**src/rtl/de_ex_pipe_reg.sv**
```systemverilog
// -----------------------------------------------------------------------------
// de_ex_pipe_reg
//   Decode -> Execute pipeline register. Captures the decoded control bundle,
//   the operands, the immediate, rd and pc. It presents them to Execute one
//   cycle after they are accepted from Decode.
//
//   Optional feature macro: DE_EX_SKID_EN
//     defined   : two entries (main + skid). in_ready is a registered decode of
//                 the state (no combinational path from out_ready). This keeps
//                 full throughput when a stall is released.
//     undefined : a single entry. in_ready = !out_valid | out_ready
//                 (combinational). There is no TWO state and no skid registers.
//
//   Handshake: a beat moves on a side when valid and ready are both high at
//   the rising clock edge. Accept = in_valid & in_ready. Transfer =
//   out_valid & out_ready. Once out_valid is asserted, it and the out_*
//   payload stay stable until the transfer completes, unless flush or reset
//   kills the entry.
//
// Ports
//   clk, rst_n            clock (rising edge), asynchronous active-low reset
//   flush                 synchronous kill of held and incoming entries;
//                         a transfer in the same cycle still completes
//   in_valid / in_ready   Decode-side handshake
//   in_pc .. in_MEM_REG   decoded payload from Decode
//   out_valid / out_ready Execute-side handshake
//   out_pc .. out_MEM_REG registered payload. out_MEM_WE, out_DE_WE and
//                         out_BRN_COND are forced low while out_valid is low.
//   fsm_state             debug view of the occupancy state
//                         (0 EMPTY, 1 ONE, 2 TWO)
// -----------------------------------------------------------------------------
module de_ex_pipe_reg #(
    parameter int XLEN = 32,
    parameter int RA_W = 5
) (
    input  logic            clk,
    input  logic            rst_n,
    input  logic            flush,
    input  logic            in_valid,
    output logic            in_ready,
    input  logic [XLEN-1:0] in_pc,
    input  logic [XLEN-1:0] in_rs1,
    input  logic [XLEN-1:0] in_rs2,
    input  logic [XLEN-1:0] in_imm,
    input  logic [RA_W-1:0] in_rd,
    input  logic [2:0]      in_funct3,
    input  logic [1:0]      in_ALU_OP,
    input  logic [1:0]      in_ALU_SRC2,
    input  logic            in_BRN_COND,
    input  logic            in_MEM_WE,
    input  logic            in_DE_WE,
    input  logic            in_MEM_REG,
    output logic            out_valid,
    input  logic            out_ready,
    output logic [XLEN-1:0] out_pc,
    output logic [XLEN-1:0] out_rs1,
    output logic [XLEN-1:0] out_rs2,
    output logic [XLEN-1:0] out_imm,
    output logic [RA_W-1:0] out_rd,
    output logic [2:0]      out_funct3,
    output logic [1:0]      out_ALU_OP,
    output logic [1:0]      out_ALU_SRC2,
    output logic            out_BRN_COND,
    output logic            out_MEM_WE,
    output logic            out_DE_WE,
    output logic            out_MEM_REG,
    output logic [1:0]      fsm_state
);

    // Payload is carried as one flat vector so the main and skid entries
    // share a single packing order.
    localparam int PW = 4*XLEN + RA_W + 11;

    typedef enum logic [1:0] {
        S_EMPTY = 2'd0,
        S_ONE   = 2'd1,
        S_TWO   = 2'd2
    } state_t;

    state_t        state_q, state_d;
    logic [PW-1:0] in_bus;
    logic [PW-1:0] main_q;
    logic          take;
    logic          xfer;
    logic          load_main;
    logic          main_from_skid;
    logic          load_skid;
    logic          brn_q, mem_we_q, de_we_q;

    assign in_bus = {in_pc, in_rs1, in_rs2, in_imm, in_rd, in_funct3,
                     in_ALU_OP, in_ALU_SRC2, in_BRN_COND, in_MEM_WE,
                     in_DE_WE, in_MEM_REG};

    assign out_valid = (state_q != S_EMPTY);
    assign fsm_state = state_q;
    assign xfer      = out_valid & out_ready;
    // An accept that coincides with flush is discarded; it must not load.
    assign take      = in_valid & in_ready & ~flush;

`ifdef DE_EX_SKID_EN
    logic [PW-1:0] skid_q;
    // Registered ready: only a full skid entry blocks Decode.
    assign in_ready = (state_q != S_TWO);
`else
    // Single entry: can take a new beat if empty or if the held beat leaves
    // this same cycle.
    assign in_ready = (state_q == S_EMPTY) | out_ready;
`endif

    always_comb begin
        state_d        = state_q;
        load_main      = 1'b0;
        main_from_skid = 1'b0;
        load_skid      = 1'b0;
        case (state_q)
            S_EMPTY: begin
                if (take) begin
                    state_d   = S_ONE;
                    load_main = 1'b1;
                end
            end
            S_ONE: begin
                if (xfer && take) begin
                    load_main = 1'b1;
                end else if (xfer) begin
                    state_d = S_EMPTY;
`ifdef DE_EX_SKID_EN
                end else if (take) begin
                    state_d   = S_TWO;
                    load_skid = 1'b1;
`endif
                end
            end
`ifdef DE_EX_SKID_EN
            S_TWO: begin
                if (xfer) begin
                    state_d        = S_ONE;
                    load_main      = 1'b1;
                    main_from_skid = 1'b1;
                end
            end
`endif
            default: state_d = S_EMPTY;
        endcase
        // Flush overrides everything. Any beat presented on the output this
        // cycle is still consumed by Execute (xfer), but nothing survives.
        if (flush) begin
            state_d        = S_EMPTY;
            load_main      = 1'b0;
            main_from_skid = 1'b0;
            load_skid      = 1'b0;
        end
    end

    always_ff @(posedge clk or negedge rst_n) begin
        if (!rst_n) begin
            state_q <= S_EMPTY;
            main_q  <= '0;
        end else begin
            state_q <= state_d;
            if (load_main) begin
`ifdef DE_EX_SKID_EN
                main_q <= main_from_skid ? skid_q : in_bus;
`else
                main_q <= in_bus;
`endif
            end
        end
    end

`ifdef DE_EX_SKID_EN
    always_ff @(posedge clk or negedge rst_n) begin
        if (!rst_n) begin
            skid_q <= '0;
        end else if (flush) begin
            skid_q <= '0;
        end else if (load_skid) begin
            skid_q <= in_bus;
        end
    end
`else
    // No skid storage in this build; the promote/skid strobes are unused.
    logic unused_skid;
    assign unused_skid = main_from_skid | load_skid;
`endif

    assign {out_pc, out_rs1, out_rs2, out_imm, out_rd, out_funct3,
            out_ALU_OP, out_ALU_SRC2, brn_q, mem_we_q, de_we_q,
            out_MEM_REG} = main_q;

    // Side-effecting controls are gated so a stale entry can never fire a
    // branch, store or writeback.
    assign out_BRN_COND = brn_q    & out_valid;
    assign out_MEM_WE   = mem_we_q & out_valid;
    assign out_DE_WE    = de_we_q  & out_valid;

endmodule
```
**config.mk**
```make
export PLATFORM = ihp-sg13g2
export DESIGN_NAME = de_ex_pipe_reg
export DESIGN_NICKNAME = d
export VERILOG_FILES = /design/src/rtl/de_ex_pipe_reg.sv
export SDC_FILE = /design/constraint.sdc
export NUM_CORES = 1
export LEC_CHECK = 0
export ABC_AREA = 1
export ABC_CLOCK_PERIOD_IN_PS = 1100
export BUFFER_PORTS_ARGS = -buffer_cell sg13g2_buf_2
export CORE_MARGIN = 20
export CORE_UTILIZATION = 50
export CTS_CLUSTER_DIAMETER = 60
export CTS_CLUSTER_SIZE = 7
export DETAILED_ROUTE_END_ITERATION = 12
export PLACE_DENSITY = 0.84
export SYNTH_ARGS = -nofsm -noshare
export SYNTH_HDL_FRONTEND = slang
export SYNTH_SLANG_ARGS = --single-unit
```
**constraint.sdc**
```tcl
create_clock -name clk -period 1.1 [get_ports clk]
set_clock_uncertainty 0.1 [all_clocks]
set_input_delay 0.33 -clock clk [delete_from_list [all_inputs] [get_ports clk]]
set_output_delay 0.33 -clock clk [all_outputs]
set_load 0.01 [all_outputs]
```
==> flow_summary.json, run 1 <==
{
  "rows": 40,
  "hold_viol_final": 0,
  "total_power_mw": 17.82,
  "cts_tree": "built",
  "path_max_fanout": 4,
  "p_leak_nw": 532.2,
  "slowest_delay_ns": 0.21,
  "max_freq_mhz": 798.2,
  "crit_top_cell": "buf_8",
  "htreeDepth": 5,
  "dp_hpwl_mm": 24.58,
  "vias": 7104,
  "synth_simple_gate_area_frac": 0.2832,
  "n_tap_cell": 0,
  "drtAntennaViolNets": 0,
  "period_minus_slack_ns": 1.253,
  "wirelength_mm": 41.25,
  "gp_congestion": 0.6161,
  "period_share": 1.139,
  "core_area_mm2": 0.02351,
  "ys_types": 13,
  "utilization": 0.8120,
  "synth_compound_area_frac": 0.0007452,
  "synth_comb_area_leader": "simple AND/OR/NAND/NOR gates",
  "portBuffers": 295,
  "crit_slowest_cell": "dfrbpq_2",
  "antenna_found_initial": 0,
  "cp.required_ns": 0.67,
  "drtIter0Drc": 672,
  "ys_seq_area_frac": 0.5835,
  "vias_per_cell": 6.129,
  "synth-seq-cells": 145,
  "grt-ovfl-total": 0,
  "path_class": "register to output pin",
  "powerDensity_mw_per_mm2": 933.4,
  "synth_xor_xnor_area_share": 0,
  "drive_above_1_share": 0.4814,
  "status": "finished, violations left",
  "max_cap_viol_count": 0,
  "clockRootBuffer": "buf_8",
  "vdd_ir_drop_max_uv": 16480,
  "grt_pass1_wl_mm": 49.51,
  "design_area_mm2": 0.01909,
  "crit_chain": "buf_8 > nand2_2 > inv_2 > buf_8",
  "finalSetupViolCount": 124,
  "fillCellCount": 728,
  "clock_sinks": 145,
  "synthTopCellsByArea": "dfrbpq_1, nand2_1, nand3_1",
  "grt_pass1_vias": 6295,
  "fin_ws_ns": -0.1528,
  "clk_pin_slew_ns": 0.03,
  "synthesis.nets": 929,
  "holdWs_ns": 0.03834,
  "crit_family": "flip-flops",
  "dr.pass1.iters": 5,
  "syn2layout_area_growth_pct": 56.84,
  "cp-end-kind": "output pin",
  "slew_violations": 0,
  "route.metal3.wl_mm": 15.93,
  "nNetsFinal": 1295,
  "cts_buffers": 49,
  "grtUsageTotal": 0.1153,
  "ios": 297,
  "mostFrequentLayoutCell": "nand2_1",
  "max_slew_margin": 0.9228,
  "start_util": 0.5177,
  "rsz0062_at_grt": "true",
  "cp.arrival_ns": 0.82,
  "clock_path_buffers": 3,
  "min_path_type": "input pin to register",
  "violations": "max-fanout violations, negative setup slack",
  "die_w_um": 196.0,
  "worst_pin_slew_ns": 0.1937,
  "wl_metal2_mm": 22.35,
  "synth_top_area_frac": 0.5835,
  "final_cell_mix": "nand2_1, buf_2, buf_8, nand3_1, buf_1",
  "critPathBufInv": 3,
  "clk_latency_ns": 0.36,
  "ctsHoldBuffers": 0,
  "yosysWarnings": 1,
  "grt_max_degree": 17,
  "yosys.area.top_type": "dfrbpq_1",
  "syn_area_per_cell_um2": 15.61,
  "num_antenna_cells": 0,
  "muxShareOfSynthArea": 0,
  "drc": 0,
  "dieArea_mm2": 0.03843,
  "syn_area_mm2": 0.01217,
  "place_area_mm2": 0.01508,
  "drv_fanout": 1,
  "wl_metal4_mm": 2.908,
  "die_h_um": 196.0,
  "cp-start-kind": "register",
  "syn_inst": 780,
  "wl_per_cell_um": 35.59
}
synth_stat cells:
master	instances
buf_1	150
nor2_2	1
nand2_2	1
buf_4	2
buf_8	8
dfrbpq_1	145
tielo	1
nand2_1	292
a21oi_1	1
buf_2	30
nand3_1	144
inv_1	4
inv_2	1
kinds of logic after synthesis:
| group | after synthesis |
|---|---|
| other cells | 1 |
| simple gates | 438 |
| compound gates | 1 |
| flops | 145 |
| buf+inv | 195 |
power breakdown:
group,internal [mW],switching (mW)
logic,1.65,1.24
registers,8.15,0.382
clock network,4.35,2.06
layout make-up:
class                           instances  area, µm²  share of cell area
Clock inverter                         15      81.65            0.004276
Multi-Input combinational cell        439       3562              0.1865
Timing Repair Buffer                  505       6650              0.3483
Tie cell                                1      7.258           0.0003801
Sequential cell                       145       7256              0.3800
Clock buffer                           49       1504             0.07877
Inverter                                5      34.47            0.001805
metal layers:
metal   part of all wire  global-route usage
Metal5            0.0015                   0
Metal4             0.071            0.002409
Metal3              0.39              0.1776
Metal2              0.54              0.2948
metrics by stage:
step	setup slack, ns	std cells	TNS (ns)
final	-0.1528	1159	-7.033
after global routing	-0.2188	1159	-18.60
after CTS	-0.1777	1092	-6.717
after detailed placement	-0.5516	1016	-32.05
after global placement	-0.1749	1013	-18.97
after floorplan	0.001558	780	0
worst paths after layout:
| path | start | to | slack [ns] | cells after the start |
|---|---|---|---|---|
| min in group asynchronous | rst_n | main_q[124]$_DFFE_PN0P_ | 0.19 | 2 |
| max in group asynchronous | rst_n | fsm_state[0]$_DFFE_PN0P_ | 0.44 | 3 |
| setup reg to reg | fsm_state[0]$_DFFE_PN0P_ | main_q[81]$_DFFE_PN0P_ | -0.14 | 9 |
| hold reg to reg | main_q[133]$_DFFE_PN0P_ | main_q[133]$_DFFE_PN0P_ | 0.19 | 2 |
| setup / recovery | fsm_state[0]$_DFFE_PN0P_ | out_MEM_WE | -0.15 | 4 |
| hold / removal | in_rs1[19] | main_q[99]$_DFFE_PN0P_ | 0.04 | 3 |
state kept, by name, indices dropped and copies added (netlist names):
register / cells
main_q: 144
fsm_state: 1
tightest hold or removal path, delay by kind of cell:
family	cells	cell delay, ns
AND/OR/NAND/NOR	2	0.08
buffers and inverters	1	0.06
repair_timing:
item,CTS,global route
pin swaps,1,0
setup endpoints to repair,85,287
gates resized for setup,117,126
setup buffers,14,68
Note: power is estimated with default switching activity, not from simulation.
==> inputs of run 2 (changes only) <==
--- a/config.mk
+++ b/config.mk
@@ -14,6 +14,7 @@
 export CTS_CLUSTER_SIZE = 7
 export DETAILED_ROUTE_END_ITERATION = 12
 export PLACE_DENSITY = 0.84
+export SETUP_SLACK_MARGIN = 0.15
 export SYNTH_ARGS = -nofsm -noshare
 export SYNTH_HDL_FRONTEND = slang
 export SYNTH_SLANG_ARGS = --single-unit
==> run 2 against run 1 <==
  * Critical endpoint is now in_ready
  * Critical path type unchanged
  * Wire length grew 31%
  * Design area is 16% higher
  * Largest power group unchanged
  * Via count up 20%
  * The flow still finishes with violations (max-fanout violations, negative setup slack)
  * Highest routed layer unchanged
==> flow_summary.json, run 2 (synthesis gave the netlist of run 1 again) <==
{
  "hold_depth": 3,
  "reg2reg_to": "main_q[10]$_DFFE_PN0P_",
  "seqPwrFrac": 0.450,
  "vdd_ir_drop_max_uv": 18970,
  "htreeDepth": 5,
  "cp-end-kind": "output pin",
  "wirelength_mm": 53.88,
  "ios": 297,
  "start_util": 0.5177,
  "grt_max_degree": 17,
  "cp.required_ns": 0.67,
  "grt-ovfl-total": 0,
  "clk_latency_ns": 0.37,
  "dr.pass1.iters": 5,
  "final_cell_mix": "nand2_2, buf_1, buf_2, buf_8, nand3_1",
  "vias": 8553,
  "wl_per_cell_um": 41.97,
  "clk_pin_slew_ns": 0.03,
  "drv_fanout": 1,
  "utilization": 0.9397,
  "path_max_fanout": 2,
  "die_h_um": 196.0,
  "path_class": "register to output pin",
  "vias_per_cell": 6.661,
  "clockRootBuffer": "buf_8",
  "drc": 0,
  "antenna_found_initial": 0,
  "slew_violations": 0,
  "grt_pass1_vias": 7129,
  "max_freq_mhz": 762.8,
  "finalSetupViolCount": 161,
  "p_int_mw": 14.72,
  "drive_above_1_share": 0.6347,
  "ctsHoldBuffers": 0,
  "dieArea_mm2": 0.03843,
  "grtUsageTotal": 0.1409,
  "period_share": 1.192,
  "num_antenna_cells": 0,
  "whs_endpoint": "main_q[23]$_DFFE_PN0P_",
  "period_minus_slack_ns": 1.311,
  "pwr-share-comb": 0.208,
  "max_slew_margin": 0.9078,
  "place_area_mm2": 0.01524,
  "design_area_mm2": 0.02210,
  "core_area_mm2": 0.02351,
  "n_tap_cell": 0,
  "rsz0062_at_grt": "true",
  "layoutNonFillerInstCount": 1284,
  "dp_hpwl_mm": 24.30,
  "ff2ff_path_depth": 12,
  "pwr-share-clk": 0.343,
  "cts_tree": "built",
  "hold_viol_final": 0,
  "place_inst": 1013,
  "cts_buffers": 49,
  "cp-start-kind": "register",
  "die_w_um": 196.0,
  "mostFrequentLayoutCell": "nand2_2",
  "worst_pin_slew_ns": 0.2312,
  "p_switching_mw": 4.353,
  "min_path_type": "input pin to register",
  "nNetsFinal": 1420,
  "gp_congestion": 0.6032,
  "top_register": "main_q",
  "violations": "max-fanout violations, negative setup slack",
  "max_cap_viol_count": 0,
  "clock_path_buffers": 3,
  "portBuffers": 295,
  "rows": 40,
  "largest_reg_flops": 144,
  "fin_ws_ns": -0.2109,
  "clock_sinks": 145,
  "swShare": 0.2282,
  "grt_pass1_wl_mm": 59.49,
  "min-delay-start": "in_imm[7]",
  "worstReg2RegStart": "fsm_state[0]$_DFFE_PN0P_",
  "tns_ns": -18.81,
  "drtAntennaViolNets": 0,
  "status": "finished, violations left",
  "p_leak_nw": 434.7,
  "powerDensity_mw_per_mm2": 863.2,
  "syn2layout_area_growth_pct": 81.49,
  "cp.arrival_ns": 0.88,
  "drtIter0Drc": 987,
  "rrSetupSlack_ns": -0.19
}
==> run 2: cell type report <==
| cell class | count | area, µm² |
|---|---|---|
| clock buffers | 49 | 1504 |
| clock inverters | 15 | 81.65 |
| fillers | 441 | 1419 |
| inverters | 5 | 45.36 |
| multi-input cells | 439 | 4434 |
| flip-flops and latches | 145 | 7258 |
| tie cells | 1 | 7.258 |
| repair buffers | 630 | 8765 |
==> run 2: worst max-delay path, cell delays in order (launching register included) <==
cell      delay, ns
dfrbpq_2       0.20
nand2_2        0.07
buf_4          0.08
buf_8          0.08
buf_8          0.08
==> run 2: power by group through the flow <==
| stage | clock network, mW | logic (mW) | registers (mW) |
|---|---|---|---|
| after global placement | 0 | 1.87 | 8.31 |
| after CTS | 6.28 | 2.76 | 8.33 |
| after global routing | 6.73 | 4.14 | 8.60 |
| after detailed placement | 0 | 1.92 | 8.33 |
| after floorplan | 0 | 1.01 | 8.24 |
| final | 6.54 | 3.96 | 8.57 |
==> run 2: repair_timing <==
action                                  in CTS  in global routing
endpoints found under the setup margin     254                292
setup buffers                              129                 78
endpoints found under the hold margin        0                  0
gates resized for setup                    273                266
pin swaps                                   13                  6
==> run 2: through the flow <==
step | setup WS (ns) | hold WS, ns | total power, mW
6_report | -0.2109 | 0.03312 | 19.07
5_1_grt | -0.2574 | 0.007844 | 19.48
4_1_cts | -0.1546 | 0.01333 | 17.37
3_5_place_dp | -0.1957 | 0.1757 | 10.25
3_3_place_gp | -0.1224 | 0.1731 | 10.18
2_1_floorplan | 0.04601 | 0.1626 | 9.251
==> run 2: worst max-delay path by stage <==
stage	start	endpoint	slack (ns)
2_1_floorplan	in_valid	main_q[100]$_DFFE_PN0P_	0.05
3_3_place_gp	out_ready	main_q[43]$_DFFE_PN0P_	-0.12
3_5_place_dp	in_valid	main_q[89]$_DFFE_PN0P_	-0.20
4_1_cts	fsm_state[0]$_DFFE_PN0P_	fsm_state[0]	-0.15
5_1_grt	fsm_state[0]$_DFFE_PN0P_	in_ready	-0.26
6_report	fsm_state[0]$_DFFE_PN0P_	in_ready	-0.21
==> run 2: metal layers <==
metal,wire length [µm],up-vias,share of wire,GRT usage
Metal1,-,3469,-,-
Metal2,26740,4212,0.50,0.3882
Metal5,110,-,0.0020,0
Metal3,19040,854,0.35,0.1890
Metal4,7990,18,0.15,0.01090
==> inputs of run 3 (changes only) <==
--- a/config.mk
+++ b/config.mk
@@ -13,7 +13,7 @@
 export CTS_CLUSTER_DIAMETER = 60
 export CTS_CLUSTER_SIZE = 7
 export DETAILED_ROUTE_END_ITERATION = 12
-export PLACE_DENSITY = 0.84
+export PLACE_DENSITY = 0.93
 export SETUP_SLACK_MARGIN = 0.15
 export SYNTH_ARGS = -nofsm -noshare
 export SYNTH_HDL_FRONTEND = slang
==> run 3 against run 2 <==
  * The run still ends with max-fanout violations, negative setup slack unresolved
  * Setup slack got worse by 0.0065 ns
  * Non-clock buffer count is 3 lower
  * Highest routed layer unchanged
  * Power grew 0.53%
  * Wire length up 2.9%
  * Worst hold slack worse by 0.0015 ns
  * Sequential share of layout area about the same
  * First-iteration DRC count is 18% higher
  * Die area unchanged
  * Count of clock-buffer cells in the layout did not move
==> flow_summary.json, run 3 (synthesis gave the netlist of run 1 again) <==
{
  "drtAntennaViolNets": 0,
  "path_class": "register to register",
  "wirelength_mm": 55.43,
  "nNetsFinal": 1417,
  "cp-start-kind": "register",
  "max_freq_mhz": 759.1,
  "holdWs_ns": 0.03160,
  "drc": 0,
  "syn2layout_area_growth_pct": 81.59,
  "die_h_um": 196.0,
  "wl_per_cell_um": 43.27,
  "clk_latency_ns": 0.37,
  "grt_max_degree": 17,
  "die_w_um": 196.0,
  "vias_per_cell": 6.738,
  "num_antenna_cells": 0,
  "period_minus_slack_ns": 1.317,
  "hold_viol_final": 0,
  "design_area_mm2": 0.02211,
  "fin_ws_ns": -0.2174,
  "multi_input_comb_area_mm2": 0.004382,
  "htreeDepth": 5,
  "clock_sinks": 145,
  "clk_pin_slew_ns": 0.03,
  "final_cell_mix": "nand2_2, buf_1, buf_2, buf_8, nand3_1",
  "vdd_ir_drop_max_uv": 14300,
  "cp-end-kind": "register",
  "cp.arrival_ns": 1.46,
  "total_power_mw": 19.18,
  "drtIter0Drc": 1163,
  "largest_reg_flops": 144,
  "n_tap_cell": 0,
  "portBuffers": 295,
  "grt-ovfl-total": 0,
  "p_leak_nw": 439.3,
  "start_util": 0.5177,
  "ios": 297,
  "status": "finished, violations left",
  "cp.required_ns": 1.24,
  "rows": 40,
  "dp_hpwl_mm": 25.45,
  "drive_above_1_share": 0.6276,
  "grtUsageTotal": 0.1411,
  "min_path_type": "input pin to register",
  "ctsHoldBuffers": 0,
  "worst_pin_slew_ns": 0.2678,
  "path_max_fanout": 7,
  "dieArea_mm2": 0.03843,
  "rsz0062_at_grt": "true",
  "dr.pass1.iters": 5,
  "finalSetupViolCount": 171,
  "fillCellCount": 402,
  "clockRootBuffer": "buf_8",
  "drv_fanout": 1,
  "powerDensity_mw_per_mm2": 867.3,
  "top_register": "main_q",
  "clock_path_buffers": 3,
  "period_share": 1.198,
  "register_area_mm2": 0.007270,
  "max_slew_margin": 0.8932,
  "antenna_found_initial": 0,
  "core_area_mm2": 0.02351,
  "slew_violations": 0,
  "mostFrequentLayoutCell": "nand2_2",
  "max_cap_viol_count": 0,
  "grt_pass1_vias": 7138,
  "gp_congestion": 0.6104,
  "grt_pass1_wl_mm": 59.68,
  "cts_tree": "built",
  "place_area_mm2": 0.01502,
  "cts_buffers": 49,
  "violations": "max-fanout violations, negative setup slack",
  "vias": 8632
}
-- run 3: per-layer routing --
layer | part of all wire | wire length, µm | vias up | global-route usage
Metal1 | - | - | 3462 | -
Metal2 | 0.50 | 27690 | 4275 | 0.3928
Metal3 | 0.35 | 19260 | 885 | 0.1830
Metal4 | 0.15 | 8454 | 10 | 0.01319
Metal5 | 0.00034 | 19 | - | 0.001532
-- run 3: worst max-delay path: stages, from the launching register on --
cell and delay [ns]:
dfrbpq_2 0.21, nand2_2 0.06, buf_1 0.08, buf_1 0.07, buf_1 0.06, buf_2 0.09
nand2_2 0.09, buf_8 0.12, buf_16 0.09, buf_16 0.08, nand2_2 0.05, nand2_2 0.09
-- run 3: power breakdown --
part | switching, mW | total, mW | internal (mW)
Combinational | 1.75 | 3.99 | 2.24
Clock | 2.22 | 6.58 | 4.36
Sequential | 0.449 | 8.61 | 8.16
-- run 3: worst paths after layout --
| kind | startpoint | endpoint | slack (ns) | depth (start not counted) |
|---|---|---|---|---|
| worst max-delay path | fsm_state[0]$_DFFE_PN0P_ | main_q[43]$_DFFE_PN0P_ | -0.22 | 11 |
| worst max register to register | fsm_state[0]$_DFFE_PN0P_ | main_q[43]$_DFFE_PN0P_ | -0.22 | 11 |
| min in group asynchronous | rst_n | main_q[57]$_DFFE_PN0P_ | 0.18 | 2 |
| max in group asynchronous | rst_n | main_q[62]$_DFFE_PN0P_ | 0.31 | 4 |
| worst min-delay path | in_pc[15] | main_q[127]$_DFFE_PN0P_ | 0.03 | 3 |
| worst min register to register | main_q[12]$_DFFE_PN0P_ | main_q[12]$_DFFE_PN0P_ | 0.21 | 2 |
-- run 3: layout make-up --
class | count | area share
Clock buffer | 49 | 0.06803
Timing Repair Buffer | 627 | 0.3989
Clock inverter | 15 | 0.003693
Inverter | 5 | 0.002052
Multi-Input combinational cell | 439 | 0.1982
Tie cell | 1 | 0.0003283
Sequential cell | 145 | 0.3288
-- run 3: through the flow --
| stage | utilization | setup WS [ns] | setup TNS [ns] | instances |
|---|---|---|---|---|
| 2_1_floorplan | - | 0.04601 | 0 | 780 |
| 6_report | 0.9402 | -0.2174 | -23.02 | 1281 |
| 5_1_grt | 0.9402 | -0.2552 | -30.05 | 1281 |
| 3_3_place_gp | 0.6384 | -0.1218 | -14.08 | 1011 |
| 4_1_cts | 0.8486 | -0.1634 | -8.051 | 1206 |
| 3_5_place_dp | 0.6387 | -0.2107 | -23.00 | 1012 |
-- run 3: timing repair --
action / CTS / global route
setup buffers: 130 / 75
pin swaps: 99 / 41
setup endpoints to repair: 279 / 292
gates resized for setup: 303 / 249
endpoints found under the hold margin: 0 / 0
